===== src/rtl/program_loader.sv =====
// program_loader
// Serial program loader for the calculator core. It receives a framed byte
// stream (LEN_H, LEN_L, N words high byte first, XOR checksum) over a
// valid/ready handshake. It writes each assembled 16-bit word into
// instruction memory at consecutive addresses starting at 0, and holds the
// core in reset while a load is in progress.
// Ports:
//   CLK, RST           clock, asynchronous active-low reset
//   START              one-cycle pulse that begins a load (IDLE/DONE/ERR only)
//   BYTE_IN/BYTE_VALID incoming byte and its valid flag
//   BYTE_READY         loader can accept a byte this cycle
//   IM_WE/IM_ADDR/IM_DATA  instruction memory write port
//   CORE_HOLD          keeps the core in reset while high
//   BUSY               a load is in progress
//   DONE/ERROR         sticky result of the last load
module program_loader #(
  parameter int ADDR_W    = 10,
  parameter int DATA_W    = 16,
  parameter int MAX_WORDS = 1024
) (
  input  logic              CLK,
  input  logic              RST,
  input  logic              START,
  input  logic [7:0]        BYTE_IN,
  input  logic              BYTE_VALID,
  output logic              BYTE_READY,
  output logic              IM_WE,
  output logic [ADDR_W-1:0] IM_ADDR,
  output logic [DATA_W-1:0] IM_DATA,
  output logic              CORE_HOLD,
  output logic              BUSY,
  output logic              DONE,
  output logic              ERROR
);

  localparam int LEN_W = 16;

  typedef enum logic [3:0] {
    S_IDLE    = 4'd0,
    S_LEN_HI  = 4'd1,
    S_LEN_LO  = 4'd2,
    S_DATA_HI = 4'd3,
    S_DATA_LO = 4'd4,
    S_WRITE   = 4'd5,
    S_CHECK   = 4'd6,
    S_DONE    = 4'd7,
    S_ERR     = 4'd8
  } state_t;

  state_t              state_q, state_d;
  logic [LEN_W-1:0]    len_q, len_d;
  logic [7:0]          hi_q, hi_d;
  logic [7:0]          chk_q, chk_d;
  // One bit wider than the memory address so a full 1024-word frame never wraps.
  logic [ADDR_W:0]     addr_q, addr_d;
  logic                ready_q, ready_d;
  logic                we_q, we_d;
  logic [ADDR_W-1:0]   im_addr_q, im_addr_d;
  logic [DATA_W-1:0]   im_data_q, im_data_d;
  logic                hold_q, hold_d;
  logic                busy_q, busy_d;
  logic                done_q, done_d;
  logic                err_q, err_d;

  logic                xfer_s;
  logic [LEN_W-1:0]    n_s;
  logic [LEN_W-1:0]    addr_next_s;

  assign xfer_s      = BYTE_VALID & ready_q;
  assign n_s         = {len_q[15:8], BYTE_IN};
  assign addr_next_s = LEN_W'(addr_q) + 16'd1;

  // Next-state and next-output computation for the loader FSM.
  always_comb begin
    state_d   = state_q;
    len_d     = len_q;
    hi_d      = hi_q;
    chk_d     = chk_q;
    addr_d    = addr_q;
    we_d      = 1'b0;
    im_addr_d = im_addr_q;
    im_data_d = im_data_q;
    hold_d    = hold_q;
    busy_d    = busy_q;
    done_d    = done_q;
    err_d     = err_q;
    case (state_q)
      S_IDLE, S_DONE, S_ERR: begin
        if (START) begin
          state_d = S_LEN_HI;
          done_d  = 1'b0;
          err_d   = 1'b0;
          addr_d  = '0;
          chk_d   = 8'h00;
          hold_d  = 1'b1;
          busy_d  = 1'b1;
        end else begin
          state_d = state_q;
        end
      end
      S_LEN_HI: begin
        if (xfer_s) begin
          len_d[15:8] = BYTE_IN;
          state_d     = S_LEN_LO;
        end else begin
          state_d = state_q;
        end
      end
      S_LEN_LO: begin
        if (xfer_s) begin
          len_d[7:0] = BYTE_IN;
          if ((n_s == 16'd0) || (n_s > LEN_W'(MAX_WORDS))) begin
            state_d = S_ERR;
            err_d   = 1'b1;
            busy_d  = 1'b0;
          end else begin
            state_d = S_DATA_HI;
          end
        end else begin
          state_d = state_q;
        end
      end
      S_DATA_HI: begin
        if (xfer_s) begin
          hi_d    = BYTE_IN;
          chk_d   = chk_q ^ BYTE_IN;
          state_d = S_DATA_LO;
        end else begin
          state_d = state_q;
        end
      end
      S_DATA_LO: begin
        // The write port is loaded here so IM_WE/ADDR/DATA are all
        // registered and valid together during the WRITE cycle.
        if (xfer_s) begin
          chk_d     = chk_q ^ BYTE_IN;
          im_data_d = {hi_q, BYTE_IN};
          im_addr_d = addr_q[ADDR_W-1:0];
          we_d      = 1'b1;
          state_d   = S_WRITE;
        end else begin
          state_d = state_q;
        end
      end
      S_WRITE: begin
        addr_d = addr_q + 1'b1;
        if (addr_next_s == len_q) begin
          state_d = S_CHECK;
        end else begin
          state_d = S_DATA_HI;
        end
      end
      S_CHECK: begin
        if (xfer_s) begin
          busy_d = 1'b0;
          if (BYTE_IN == chk_q) begin
            state_d = S_DONE;
            done_d  = 1'b1;
            hold_d  = 1'b0;
          end else begin
            state_d = S_ERR;
            err_d   = 1'b1;
          end
        end else begin
          state_d = state_q;
        end
      end
      default: begin
        state_d = S_IDLE;
      end
    endcase

    case (state_d)
      S_LEN_HI, S_LEN_LO, S_DATA_HI, S_DATA_LO, S_CHECK: ready_d = 1'b1;
      default:                                          ready_d = 1'b0;
    endcase
  end

  // State and registered-output flops.
  always_ff @(posedge CLK or negedge RST) begin
    if (!RST) begin
      state_q   <= S_IDLE;
      len_q     <= 16'd0;
      hi_q      <= 8'h00;
      chk_q     <= 8'h00;
      addr_q    <= '0;
      ready_q   <= 1'b0;
      we_q      <= 1'b0;
      im_addr_q <= '0;
      im_data_q <= '0;
      hold_q    <= 1'b0;
      busy_q    <= 1'b0;
      done_q    <= 1'b0;
      err_q     <= 1'b0;
    end else begin
      state_q   <= state_d;
      len_q     <= len_d;
      hi_q      <= hi_d;
      chk_q     <= chk_d;
      addr_q    <= addr_d;
      ready_q   <= ready_d;
      we_q      <= we_d;
      im_addr_q <= im_addr_d;
      im_data_q <= im_data_d;
      hold_q    <= hold_d;
      busy_q    <= busy_d;
      done_q    <= done_d;
      err_q     <= err_d;
    end
  end

  assign BYTE_READY = ready_q;
  assign IM_WE      = we_q;
  assign IM_ADDR    = im_addr_q;
  assign IM_DATA    = im_data_q;
  assign CORE_HOLD  = hold_q;
  assign BUSY       = busy_q;
  assign DONE       = done_q;
  assign ERROR      = err_q;

endmodule

===== config.mk =====
export PLATFORM = ihp-sg13g2
export DESIGN_NAME = program_loader
export DESIGN_NICKNAME = d
export VERILOG_FILES = /design/src/rtl/program_loader.sv
export SDC_FILE = /design/constraint.sdc
export NUM_CORES = 1
export LEC_CHECK = 0
export BUFFER_PORTS_ARGS = -buffer_cell sg13g2_buf_2
export CORE_ASPECT_RATIO = 2
export CORE_MARGIN = 25
export CORE_UTILIZATION = 63
export CTS_CLUSTER_SIZE = 8
export DETAILED_ROUTE_END_ITERATION = 7
export PLACE_DENSITY = 0.94
export SETUP_SLACK_MARGIN = 0.15
export SLEW_MARGIN = 20
export SYNTH_ARGS = -nofsm -noshare
export SYNTH_HDL_FRONTEND = slang
export SYNTH_SLANG_ARGS = --single-unit

===== constraint.sdc =====
create_clock -name CLK -period 2.5 [get_ports CLK]
set_input_delay 0.125 -clock CLK [delete_from_list [all_inputs] [get_ports CLK]]
set_output_delay 0.125 -clock CLK [all_outputs]
set_load 0.1 [all_outputs]

===== ihp-sg13g2_excerpts/config.mk =====
# Excerpt of ihp-sg13g2/config.mk
# The design's config.mk overrides what is set with ?=.
export DONT_USE_CELLS += \
sg13g2_lgcp_1 \
sg13g2_sighold \
sg13g2_slgcp_1 \
sg13g2_dfrbp_2
export CORE_MARGIN ?= 17.5
export PLACE_DENSITY ?= 0.65
export MIN_ROUTING_LAYER    ?= Metal2
export MAX_ROUTING_LAYER    ?= Metal5

===== ihp-sg13g2_excerpts/tech.lef =====
# Excerpt of ihp-sg13g2/lef/sg13g2_tech.lef
LAYER Metal1
  TYPE ROUTING ;
  DIRECTION HORIZONTAL ;
  PITCH 0.42 ;
  WIDTH 0.16 ;
END Metal1
LAYER Metal2
  TYPE ROUTING ;
  DIRECTION VERTICAL ;
  PITCH 0.48 ;
  WIDTH 0.20 ;
END Metal2
LAYER Metal3
  TYPE ROUTING ;
  DIRECTION HORIZONTAL ;
  PITCH 0.42 ;
  WIDTH 0.20 ;
END Metal3
LAYER Metal4
  TYPE ROUTING ;
  DIRECTION VERTICAL ;
  PITCH 0.48 ;
  WIDTH 0.20 ;
END Metal4
LAYER Metal5
  TYPE ROUTING ;
  DIRECTION HORIZONTAL ;
  PITCH 0.42 ;
  WIDTH 0.20 ;
END Metal5
# Excerpt of ihp-sg13g2/lef/sg13g2_stdcell.lef
SITE CoreSite
  CLASS CORE ;
  SIZE 0.48 BY 3.78 ;
END CoreSite

===== ihp-sg13g2_excerpts/setRC.tcl =====
# Excerpt of ihp-sg13g2/setRC.tcl
# kohm/um and pF/um, for estimates until the routed wires are extracted.
set_layer_rc -layer Metal2 -resistance 2.53519E-03 -capacitance 1.69121E-04
set_layer_rc -layer Metal3 -resistance 1.54329E-03 -capacitance 1.82832E-04
set_layer_rc -layer Metal4 -resistance 6.31424E-04 -capacitance 1.66454E-04
set_layer_rc -layer Metal5 -resistance 6.84051E-04 -capacitance 8.57431E-05
set_wire_rc -signal -resistance 2.07259E-03 -capacitance 1.73072E-04
set_wire_rc -clock -resistance 2.48603E-03 -capacitance 1.44812E-04

===== ihp-sg13g2_excerpts/cells.lib =====
/* Excerpt of the cell library that the flow read, with its values unchanged. Cells: for some kinds
   of gate, the type with the most total area after synthesis. Some cells of the worst setup path
   after synthesis are included. Delay tables are given for some arcs of that path. Other cells,
   attributes and tables are omitted. */
/* ihp-sg13g2/lib/sg13g2_stdcell_typ_1p20V_25C.lib */
library (sg13g2_stdcell_typ_1p20V_25C) {
  delay_model : table_lookup;
  capacitive_load_unit (1,pf);
  leakage_power_unit : "1pW";
  time_unit : "1ns";
  voltage_unit : "1V";
  nom_temperature : 25;
  nom_voltage : 1.2;
  operating_conditions (sg13g2_stdcell_typ_1p20V_25C) {
    process : 1;
    temperature : 25;
    voltage : 1.2;
  }
  lu_table_template (TIMING_DELAY_7x7ds1) {
    variable_1 : input_net_transition;
    variable_2 : total_output_net_capacitance;
  }
  cell (sg13g2_dfrbpq_1) {
    area : 48.9888;
    cell_leakage_power : 510.516;
    pin (Q) {
      direction : "output";
      function : "IQ";
      max_capacitance : 0.3;
    }
    pin (CLK) {
      direction : "input";
      capacitance : 0.00276968;
    }
    pin (D) {
      direction : "input";
      capacitance : 0.00141962;
    }
    pin (RESET_B) {
      direction : "input";
      capacitance : 0.00508666;
    }
    ff (IQ,IQN) {
      clear : "RESET_B'";
      clocked_on : "CLK";
      next_state : "D";
    }
  }
  cell (sg13g2_mux2_1) {
    area : 18.144;
    cell_leakage_power : 246.339;
    pin (X) {
      direction : "output";
      function : "(!S*A0)+(S*A1)";
      max_capacitance : 0.3;
    }
    pin (A0) {
      direction : "input";
      capacitance : 0.00278055;
    }
    pin (A1) {
      direction : "input";
      capacitance : 0.00288461;
    }
    pin (S) {
      direction : "input";
      capacitance : 0.00505031;
    }
  }
  cell (sg13g2_nor2_1) {
    area : 7.2576;
    pin (Y) {
      direction : "output";
      function : "!(A+B)";
      max_capacitance : 0.3;
      timing () {
        related_pin : "B";
        timing_sense : negative_unate;
        timing_type : combinational;
        cell_rise (TIMING_DELAY_7x7ds1) {
          index_1 ("0.0186, 0.0966, 0.174, 0.3294, 0.6408, 1.263, 2.5074");
          index_2 ("0.001, 0.0234, 0.039, 0.0648, 0.108, 0.18, 0.3");
          values ( \
            "0.0354437, 0.167884, 0.257977, 0.406183, 0.654438, 1.06774, 1.75696", \
            "0.0583183, 0.203188, 0.293381, 0.442158, 0.690831, 1.10461, 1.79402", \
            "0.0706742, 0.236449, 0.327929, 0.476635, 0.725244, 1.14, 1.82824", \
            "0.0875366, 0.294866, 0.395804, 0.54924, 0.798443, 1.21217, 1.90141", \
            "0.110238, 0.382659, 0.507416, 0.682432, 0.944948, 1.36212, 2.05097", \
            "0.139966, 0.503209, 0.664244, 0.885028, 1.19355, 1.64636, 2.34522", \
            "0.178398, 0.659607, 0.878351, 1.16965, 1.5666, 2.11326, 2.89652" \
          );
        }
      }
    }
    pin (A) {
      direction : "input";
      capacitance : 0.00304068;
    }
    pin (B) {
      direction : "input";
      capacitance : 0.00291906;
    }
  }
  cell (sg13g2_o21ai_1) {
    area : 9.072;
    cell_leakage_power : 126.64;
    pin (Y) {
      direction : "output";
      function : "!((A1+A2)*B1)";
      max_capacitance : 0.3;
      timing () {
        related_pin : "A2";
        timing_sense : negative_unate;
        timing_type : combinational;
        cell_fall (TIMING_DELAY_7x7ds1) {
          index_1 ("0.0186, 0.0966, 0.174, 0.3294, 0.6408, 1.263, 2.5074");
          index_2 ("0.001, 0.0234, 0.039, 0.0648, 0.108, 0.18, 0.3");
          values ( \
            "0.0393224, 0.133673, 0.19786, 0.304057, 0.481726, 0.777599, 1.27088", \
            "0.0625656, 0.168741, 0.233757, 0.340186, 0.518086, 0.81456, 1.30742", \
            "0.0752713, 0.197652, 0.26575, 0.373535, 0.551716, 0.848064, 1.34173", \
            "0.0903018, 0.244209, 0.320506, 0.435625, 0.617644, 0.914489, 1.40805", \
            "0.105905, 0.314431, 0.408094, 0.540585, 0.739224, 1.04678, 1.54334", \
            "0.119384, 0.412472, 0.536391, 0.703169, 0.938571, 1.28172, 1.80436", \
            "0.127418, 0.532428, 0.707497, 0.935265, 1.23622, 1.65535, 2.25106" \
          );
        }
      }
    }
    pin (A1) {
      direction : "input";
      capacitance : 0.00337155;
    }
    pin (A2) {
      direction : "input";
      capacitance : 0.0033406;
    }
    pin (B1) {
      direction : "input";
      capacitance : 0.00320963;
    }
  }
  cell (sg13g2_xnor2_1) {
    area : 14.5152;
    cell_leakage_power : 194.767;
    pin (Y) {
      direction : "output";
      function : "!(A^B)";
      max_capacitance : 0.3;
    }
    pin (A) {
      direction : "input";
      capacitance : 0.00562179;
    }
    pin (B) {
      direction : "input";
      capacitance : 0.00508831;
    }
  }
}

# After elaboration in Yosys (flattened, before gate mapping)
# Index checks and enable logic that the tools add are counted.
# classes
add_sub_neg	2
magnitude_cmp	1
eq_ne	22
n_mux	35
bitwise_logic	2
n_reduce_logical	19
# ops
cell	count
2-to-1 mux 4 bit	8
case mux 4 bit (7 select lines)	1
== test 4 x 3 -> 1 bit (second input constant)	6
case mux 11 bit (2 select lines)	1
== test 12 x 16 -> 1 bit	1
== test 4 x 2 -> 1 bit (second input constant)	4
> comparator 16 x 11 -> 1 bit (second input constant)	1
zero test 16 bit	1
2-to-1 mux 1 bit	16
2-to-1 mux 8 bit	2
case mux 8 bit (2 select lines)	1
adder 11 x 1 -> 12 bit (second input constant)	1
inequality test 2 bit (second input constant)	6
adder 11 x 1 -> 11 bit (second input constant)	1
2-to-1 mux 11 bit	1
AND reduction 2 bit	5
== test 4 x 1 -> 1 bit (second input constant)	2
== test 8 bit	1
bitwise XOR 8 bit	1
case mux 1 bit (3 select lines)	2
AND reduction 6 bit	1
nonzero test 2 bit	3
AND reduction 5 bit	1
OR reduction 5 bit	1
other kinds (12)	13
# totals
ff_bits	79
output_inout_bits	32

# Longest topological paths before layout
# depth
ltp_word	8
mapped_depth	10
depth_no_buf	6

# Worst setup path after synthesis
# No wires, ideal clock.
# synth_path
kind	register to register
from	reg ready_q, in the netlist BYTE_READY
to	reg chk_q[6]
t_arrival_ns	1.403
required_time_ns	2.372
slack_ns	0.969
stages_incl_launch_ff	11
n_path_buf	4
period_less_slack_ns	1.531
cell_sequence	dfrbpq_1 > and2_1 > buf_2 > nand3_1 > buf_2 > and2_1 > buf_2 > buf_2 > nor2_1 > o21ai_1 > o21ai_1
# synth_between
elab_chain_len	3
# synth_lines
element	line	source
start, declared	56	logic ready_q, ready_d;
start signal, assigned	201	ready_q <= ready_d;
bitwise AND 1 bit	69	assign xfer_s = BYTE_VALID & ready_q;
inequality test 2 x 1 -> 1 bit (no source line)	-	
AND reduction 3 bit (no source line)	-	
end signal, assigned	199	chk_q <= chk_d;
end, declared	53	logic [7:0] chk_q, chk_d;
# Every way passes these cells.
# A chain may end at the register's enable or synchronous reset.

# Worst setup path in the final report
# layout_path
from	reg state_q[2]
to	reg im_data_q[11], in the netlist IM_DATA[11]
# layout_between
elab_chain_len	2
# layout_lines
element	line	source
start, declared	50	state_t state_q, state_d;
start signal, assigned	196	state_q <= state_d;
== test 4 x 3 -> 1 bit	87	case (state_q)
AND reduction 2 bit (no source line)	-	
end signal, assigned	204	im_data_q <= im_data_d;
end, declared	59	logic [DATA_W-1:0] im_data_q, im_data_d;
# Every way passes these cells.

# The excerpt's cells in the synthesized netlist
# synth_cell_usage
cell_type	count	total_area_um2
dfrbpq_1	79	3870.1
mux2_1	51	925.3
o21ai_1	41	372.0
xnor2_1	17	246.8
nor2_1	27	196.0
types not in the excerpt (27)	156	1527.6
all cells	371	7137.8

# Worst setup path after synthesis, arc by arc
# No wires, ideal clock.
# synth_launch
kind	register to register
launch_clk_at_ns	0.0000
# synth_arcs
cell_type	pins	edge_in_out	input_slew_ns	fanout	load_cap_pF	arc_delay_ns
dfrbpq_1	CLK->Q	rise->rise	0.0000	3	0.1057	0.4408
and2_1	B->X	rise->rise	0.4330	1	0.0027	0.1728
buf_2	A->X	rise->rise	0.0365	10	0.0332	0.1140
nand3_1	B->Y	rise->fall	0.0778	1	0.0026	0.0830
buf_2	A->X	fall->fall	0.0540	9	0.0425	0.1338
and2_1	B->X	fall->fall	0.0761	1	0.0026	0.0920
buf_2	A->X	fall->fall	0.0217	8	0.0223	0.0911
buf_2	A->X	fall->fall	0.0466	10	0.0309	0.1146
nor2_1	B->Y	fall->rise	0.0595	1	0.0035	0.0631
o21ai_1	A2->Y	rise->fall	0.0556	1	0.0031	0.0598
o21ai_1	B1->Y	fall->rise	0.0514	1	0.0014	0.0378
# synth_capture
t_arrival_ns	1.4028
required_time_ns	2.3722
slack_ns	0.9694

==> results by group <==
Worst setup path
  – Number of buffers and inverters on the critical path: 3
  – Setup CP Type: flop to flop
  – Worst reg-to-reg setup slack: about 0.86 ns
  – Cell mode on critical path: buf_1
  – Sort of element at the start of the critical path: flop
  – Worst Path Arrival: 1.81 ns
  – Crit end category: flop
  – Maximum fanout encountered on the critical timing path: 8
  – Number of cells on the worst reg-to-reg path: 6
  – Required time at the worst-slack endpoint: around 2.7 ns
  – Reg-to-Reg End: IM_DATA[11]
  – Kind of cell adding the most delay to the critical path: buffers and inverters
  – Biggest cell delay along the critical path: ~0.26 ns
  – Cell with the largest stage delay on the worst path: dfrbpq_1
  – CP cell instances: nor2b_2, nand3_1, buf_1, buf_1, buf_1, mux2_1
  – Reg2reg start: state_q[2]

Synth
  – Dominant cells by area after synthesis: dfrbpq_1, mux2_1, o21ai_1
  – Multiplexer share of the synthesized area: 0.132
  – Synthesized netlist net count: approximately 380
  – Cell taking the most area after synthesis: dfrbpq_1
  – Mean cell area of the mapped netlist: around 19 um^2
  – Register area share after synthesis: 0.542
  – Post-synthesis instance total: approximately 370
  – Register bit total from synthesis: 79
  – Synth warnings: 1
  – Area of the mapped netlist: around 0.0071 mm^2
  – Share of Yosys cell area claimed by the top area cell type: 0.542
  – Simple-gate share of the synthesized area: 0.165
  – Fraction of the mapped netlist area in compound gates: 0.0900
  – Unique masters post-synth: 32
  – Area share of xor/xnor cells in the synthesized design: 0.0386
  – Largest family of logic cells by synthesized area: simple AND/OR/NAND/NOR gates

Flow run
  – Max-Cap Viols: 0

Global routing
  – Pin count of the biggest net entering global routing: 17
  – Initial antenna violation count: 0
  – Vias in the first global route: around 3.1k
  – Final global-route overflow total: 0
  – Wire length of the first global-routing pass: ~22,000 um
  – GRT Total Usage: 0.0795

Floorplan
  – Die Area: about 0.025 mm^2
  – Top Ports: 44
  – Tap Cells: 0
  – Initial Util: 0.651
  – Std-Cell Rows: 39
  – Area of the core: ~0.011 mm^2
  – Height of the die: ~200 um
  – Horizontal extent of the die: 125 um

Place
  – HPWL reported at the end of detailed placement: a little over 10,000 um
  – Routability congestion estimate: between 0.4 and 0.5
  – I/O Buffers: 43

Timing
  – Final cycle utilization of the critical path: 0.657
  – RSZ-0062 raised after global routing: false
  – Fmax: 609 MHz
  – Post-route minimum period: roughly 1.6 ns
  – Max-fanout violation count: 1
  – Worst clock skew: roughly 0.013 ns
  – Final number of setup-violating endpoints: 0
  – Number of failing hold endpoints at the final stage: 0
  – Final Max Slew Viols: 0
  – Setup TNS: 0 ns
  – Worst rel slew slack: 0.796
  – Transition time at the pin with the least slew margin: between 0.5 and 0.6 ns

Route
  – Final ANT Viol Nets: 0
  – First-pass iteration count of the detailed router: 4
  – # DRC: 0
  – Final wirelength: around 14,000 um
  – Drt via density: between 7 and 8
  – Number of DRC violations after detailed-routing iteration 0: approximately 360
  – Average routed wire per standard cell: 31.1 um
  – Vias post-DR: 3,118

CTS
  – Total of hold buffers inserted after clock tree synthesis: 0
  – Worst-Skew Late Latency: ~0.30 ns
  – Clock transition at the registers of the reported paths: around 0.030 ns
  – Number of clock buffers inserted by TritonCTS: 17
  – Count of clock tree sinks: 79
  – CTS tree: done
  – CTS root buf: buf_8
  – H-tree level count: 4
  – Setup bufs post-CTS: 0
  – Maximum root-to-sink buffer count: 2
  – Cts repair resizes: 0

Run status
  – Run status: finished with violations
  – Violated checks: max-fanout violations

Power and ir drop
  – Leakage power: 235 nW
  – Worst IR Drop VDD: around 7.6 mV
  – Total power of the final layout: slightly above 0.005 W
  – Areal power density over the cells: around 620 mW/mm^2

Cells and area
  – Share of cells above drive strength 1: 0.146
  – Layout Nets: around 460
  – Core occupancy in the finished layout: 0.759
  – # fillers: about 420
  – Number of antenna repair diodes: 0
  – Layout overhead on the synthesized area: 16.6%

Hold path
  – Worst min-delay path class: input port to asynchronous set/reset pin
cell families after synthesis:
family	Yosys count
buffers and inverters	28
flip-flops	79
multiplexers	52
XOR/XNOR	19
AND/OR/NAND/NOR	128
AO/OA/AOI/OAI	65
registers in the layout, summed over array words and instances (netlist names):
name,cells
CORE_HOLD,1
IM_ADDR,10
chk_q,8
IM_DATA,16
addr_q,11
ERROR,1
BUSY,1
IM_WE,1
BYTE_READY,1
hi_q,8
DONE,1
state_q,4
len_q,16
cells in the mapped netlist (all sizes together):
| cell type | instances |
|---|---|
| nand2b | 12 |
| a221oi | 5 |
| or4 | 2 |
| mux2 | 52 |
| or3 | 2 |
| nor2 | 27 |
| nor3 | 7 |
| nor4 | 5 |
| a21oi | 11 |
| nand4 | 7 |
| nand3b | 3 |
| xor2 | 2 |
| o21ai | 41 |
| and3 | 2 |
| nor2b | 14 |
| a21o | 6 |
| inv | 12 |
| nand3 | 11 |
| and2 | 7 |
| a22oi | 2 |
| xnor2 | 17 |
| buf | 16 |
| and4 | 4 |
| or2 | 2 |
| dfrbpq | 79 |
| nand2 | 23 |
worst max path at each step:
stage | start | cells past startpoint | slack, ns | end
final | state_q[2] | 6 | 0.86 | IM_DATA[11]
after global routing | addr_q[1] | 7 | 0.72 | state_q[2]
after CTS | state_q[2] | 6 | 0.85 | IM_DATA[11]
after detailed placement | state_q[2] | 6 | 0.88 | IM_DATA[11]
after global placement | state_q[2] | 6 | 0.99 | IM_DATA[12]
after floorplan | BYTE_READY | 10 | 0.97 | chk_q[6]
cell usage in the layout (no fill, tap or decap), types with 12 or more instances in the layout:
cell type / count
nand2_1: 23
nor2b_1: 12
buf_1: 28
mux2_1: 51
inv_1: 13
xnor2_1: 17
o21ai_1: 41
buf_16: 16
nor2_1: 27
buf_2: 43
nand2b_1: 12
dfrbpq_1: 79
final cells by class:
type | instances | area (um^2) | area share
clock inverter | 1 | 5.44 | 0.000654
timing repair buffer | 71 | 593 | 0.0713
inverter | 12 | 65.3 | 0.00784
multi-input combinational | 264 | 3040 | 0.365
sequential | 79 | 3870 | 0.465
clock buffer | 17 | 749 | 0.0900
metal layers:
| layer | vias to the layer above | share of wire | wire [um] | global-route usage |
|---|---|---|---|---|
| Metal5 | - | 0.0022 | 30 | 0 |
| Metal4 | 3 | 0.073 | 1010 | 0.00885 |
| Metal3 | 136 | 0.35 | 4850 | 0.0989 |
| Metal2 | 1462 | 0.57 | 7910 | 0.228 |
| Metal1 | 1517 | - | - | - |
where the power goes:
part | switching, W | internal, W | total (W)
Clock | 0.000387 | 0.000957 | 0.00134
Combinational | 0.000903 | 0.000473 | 0.00138
Sequential | 0.000194 | 0.00225 | 0.00244
per-stage QoR:
step	hold WS (ns)	setup slack [ns]	std cells	cell area, um^2
floorplan	0.222	0.969	371	7140
global placement	0.272	0.988	426	7570
detailed placement	0.281	0.880	426	7570
CTS	0.0550	0.853	444	8330
global route	0.0478	0.723	444	8330
finish	0.0751	0.857	444	8330
(Power assumes the default switching activity.)
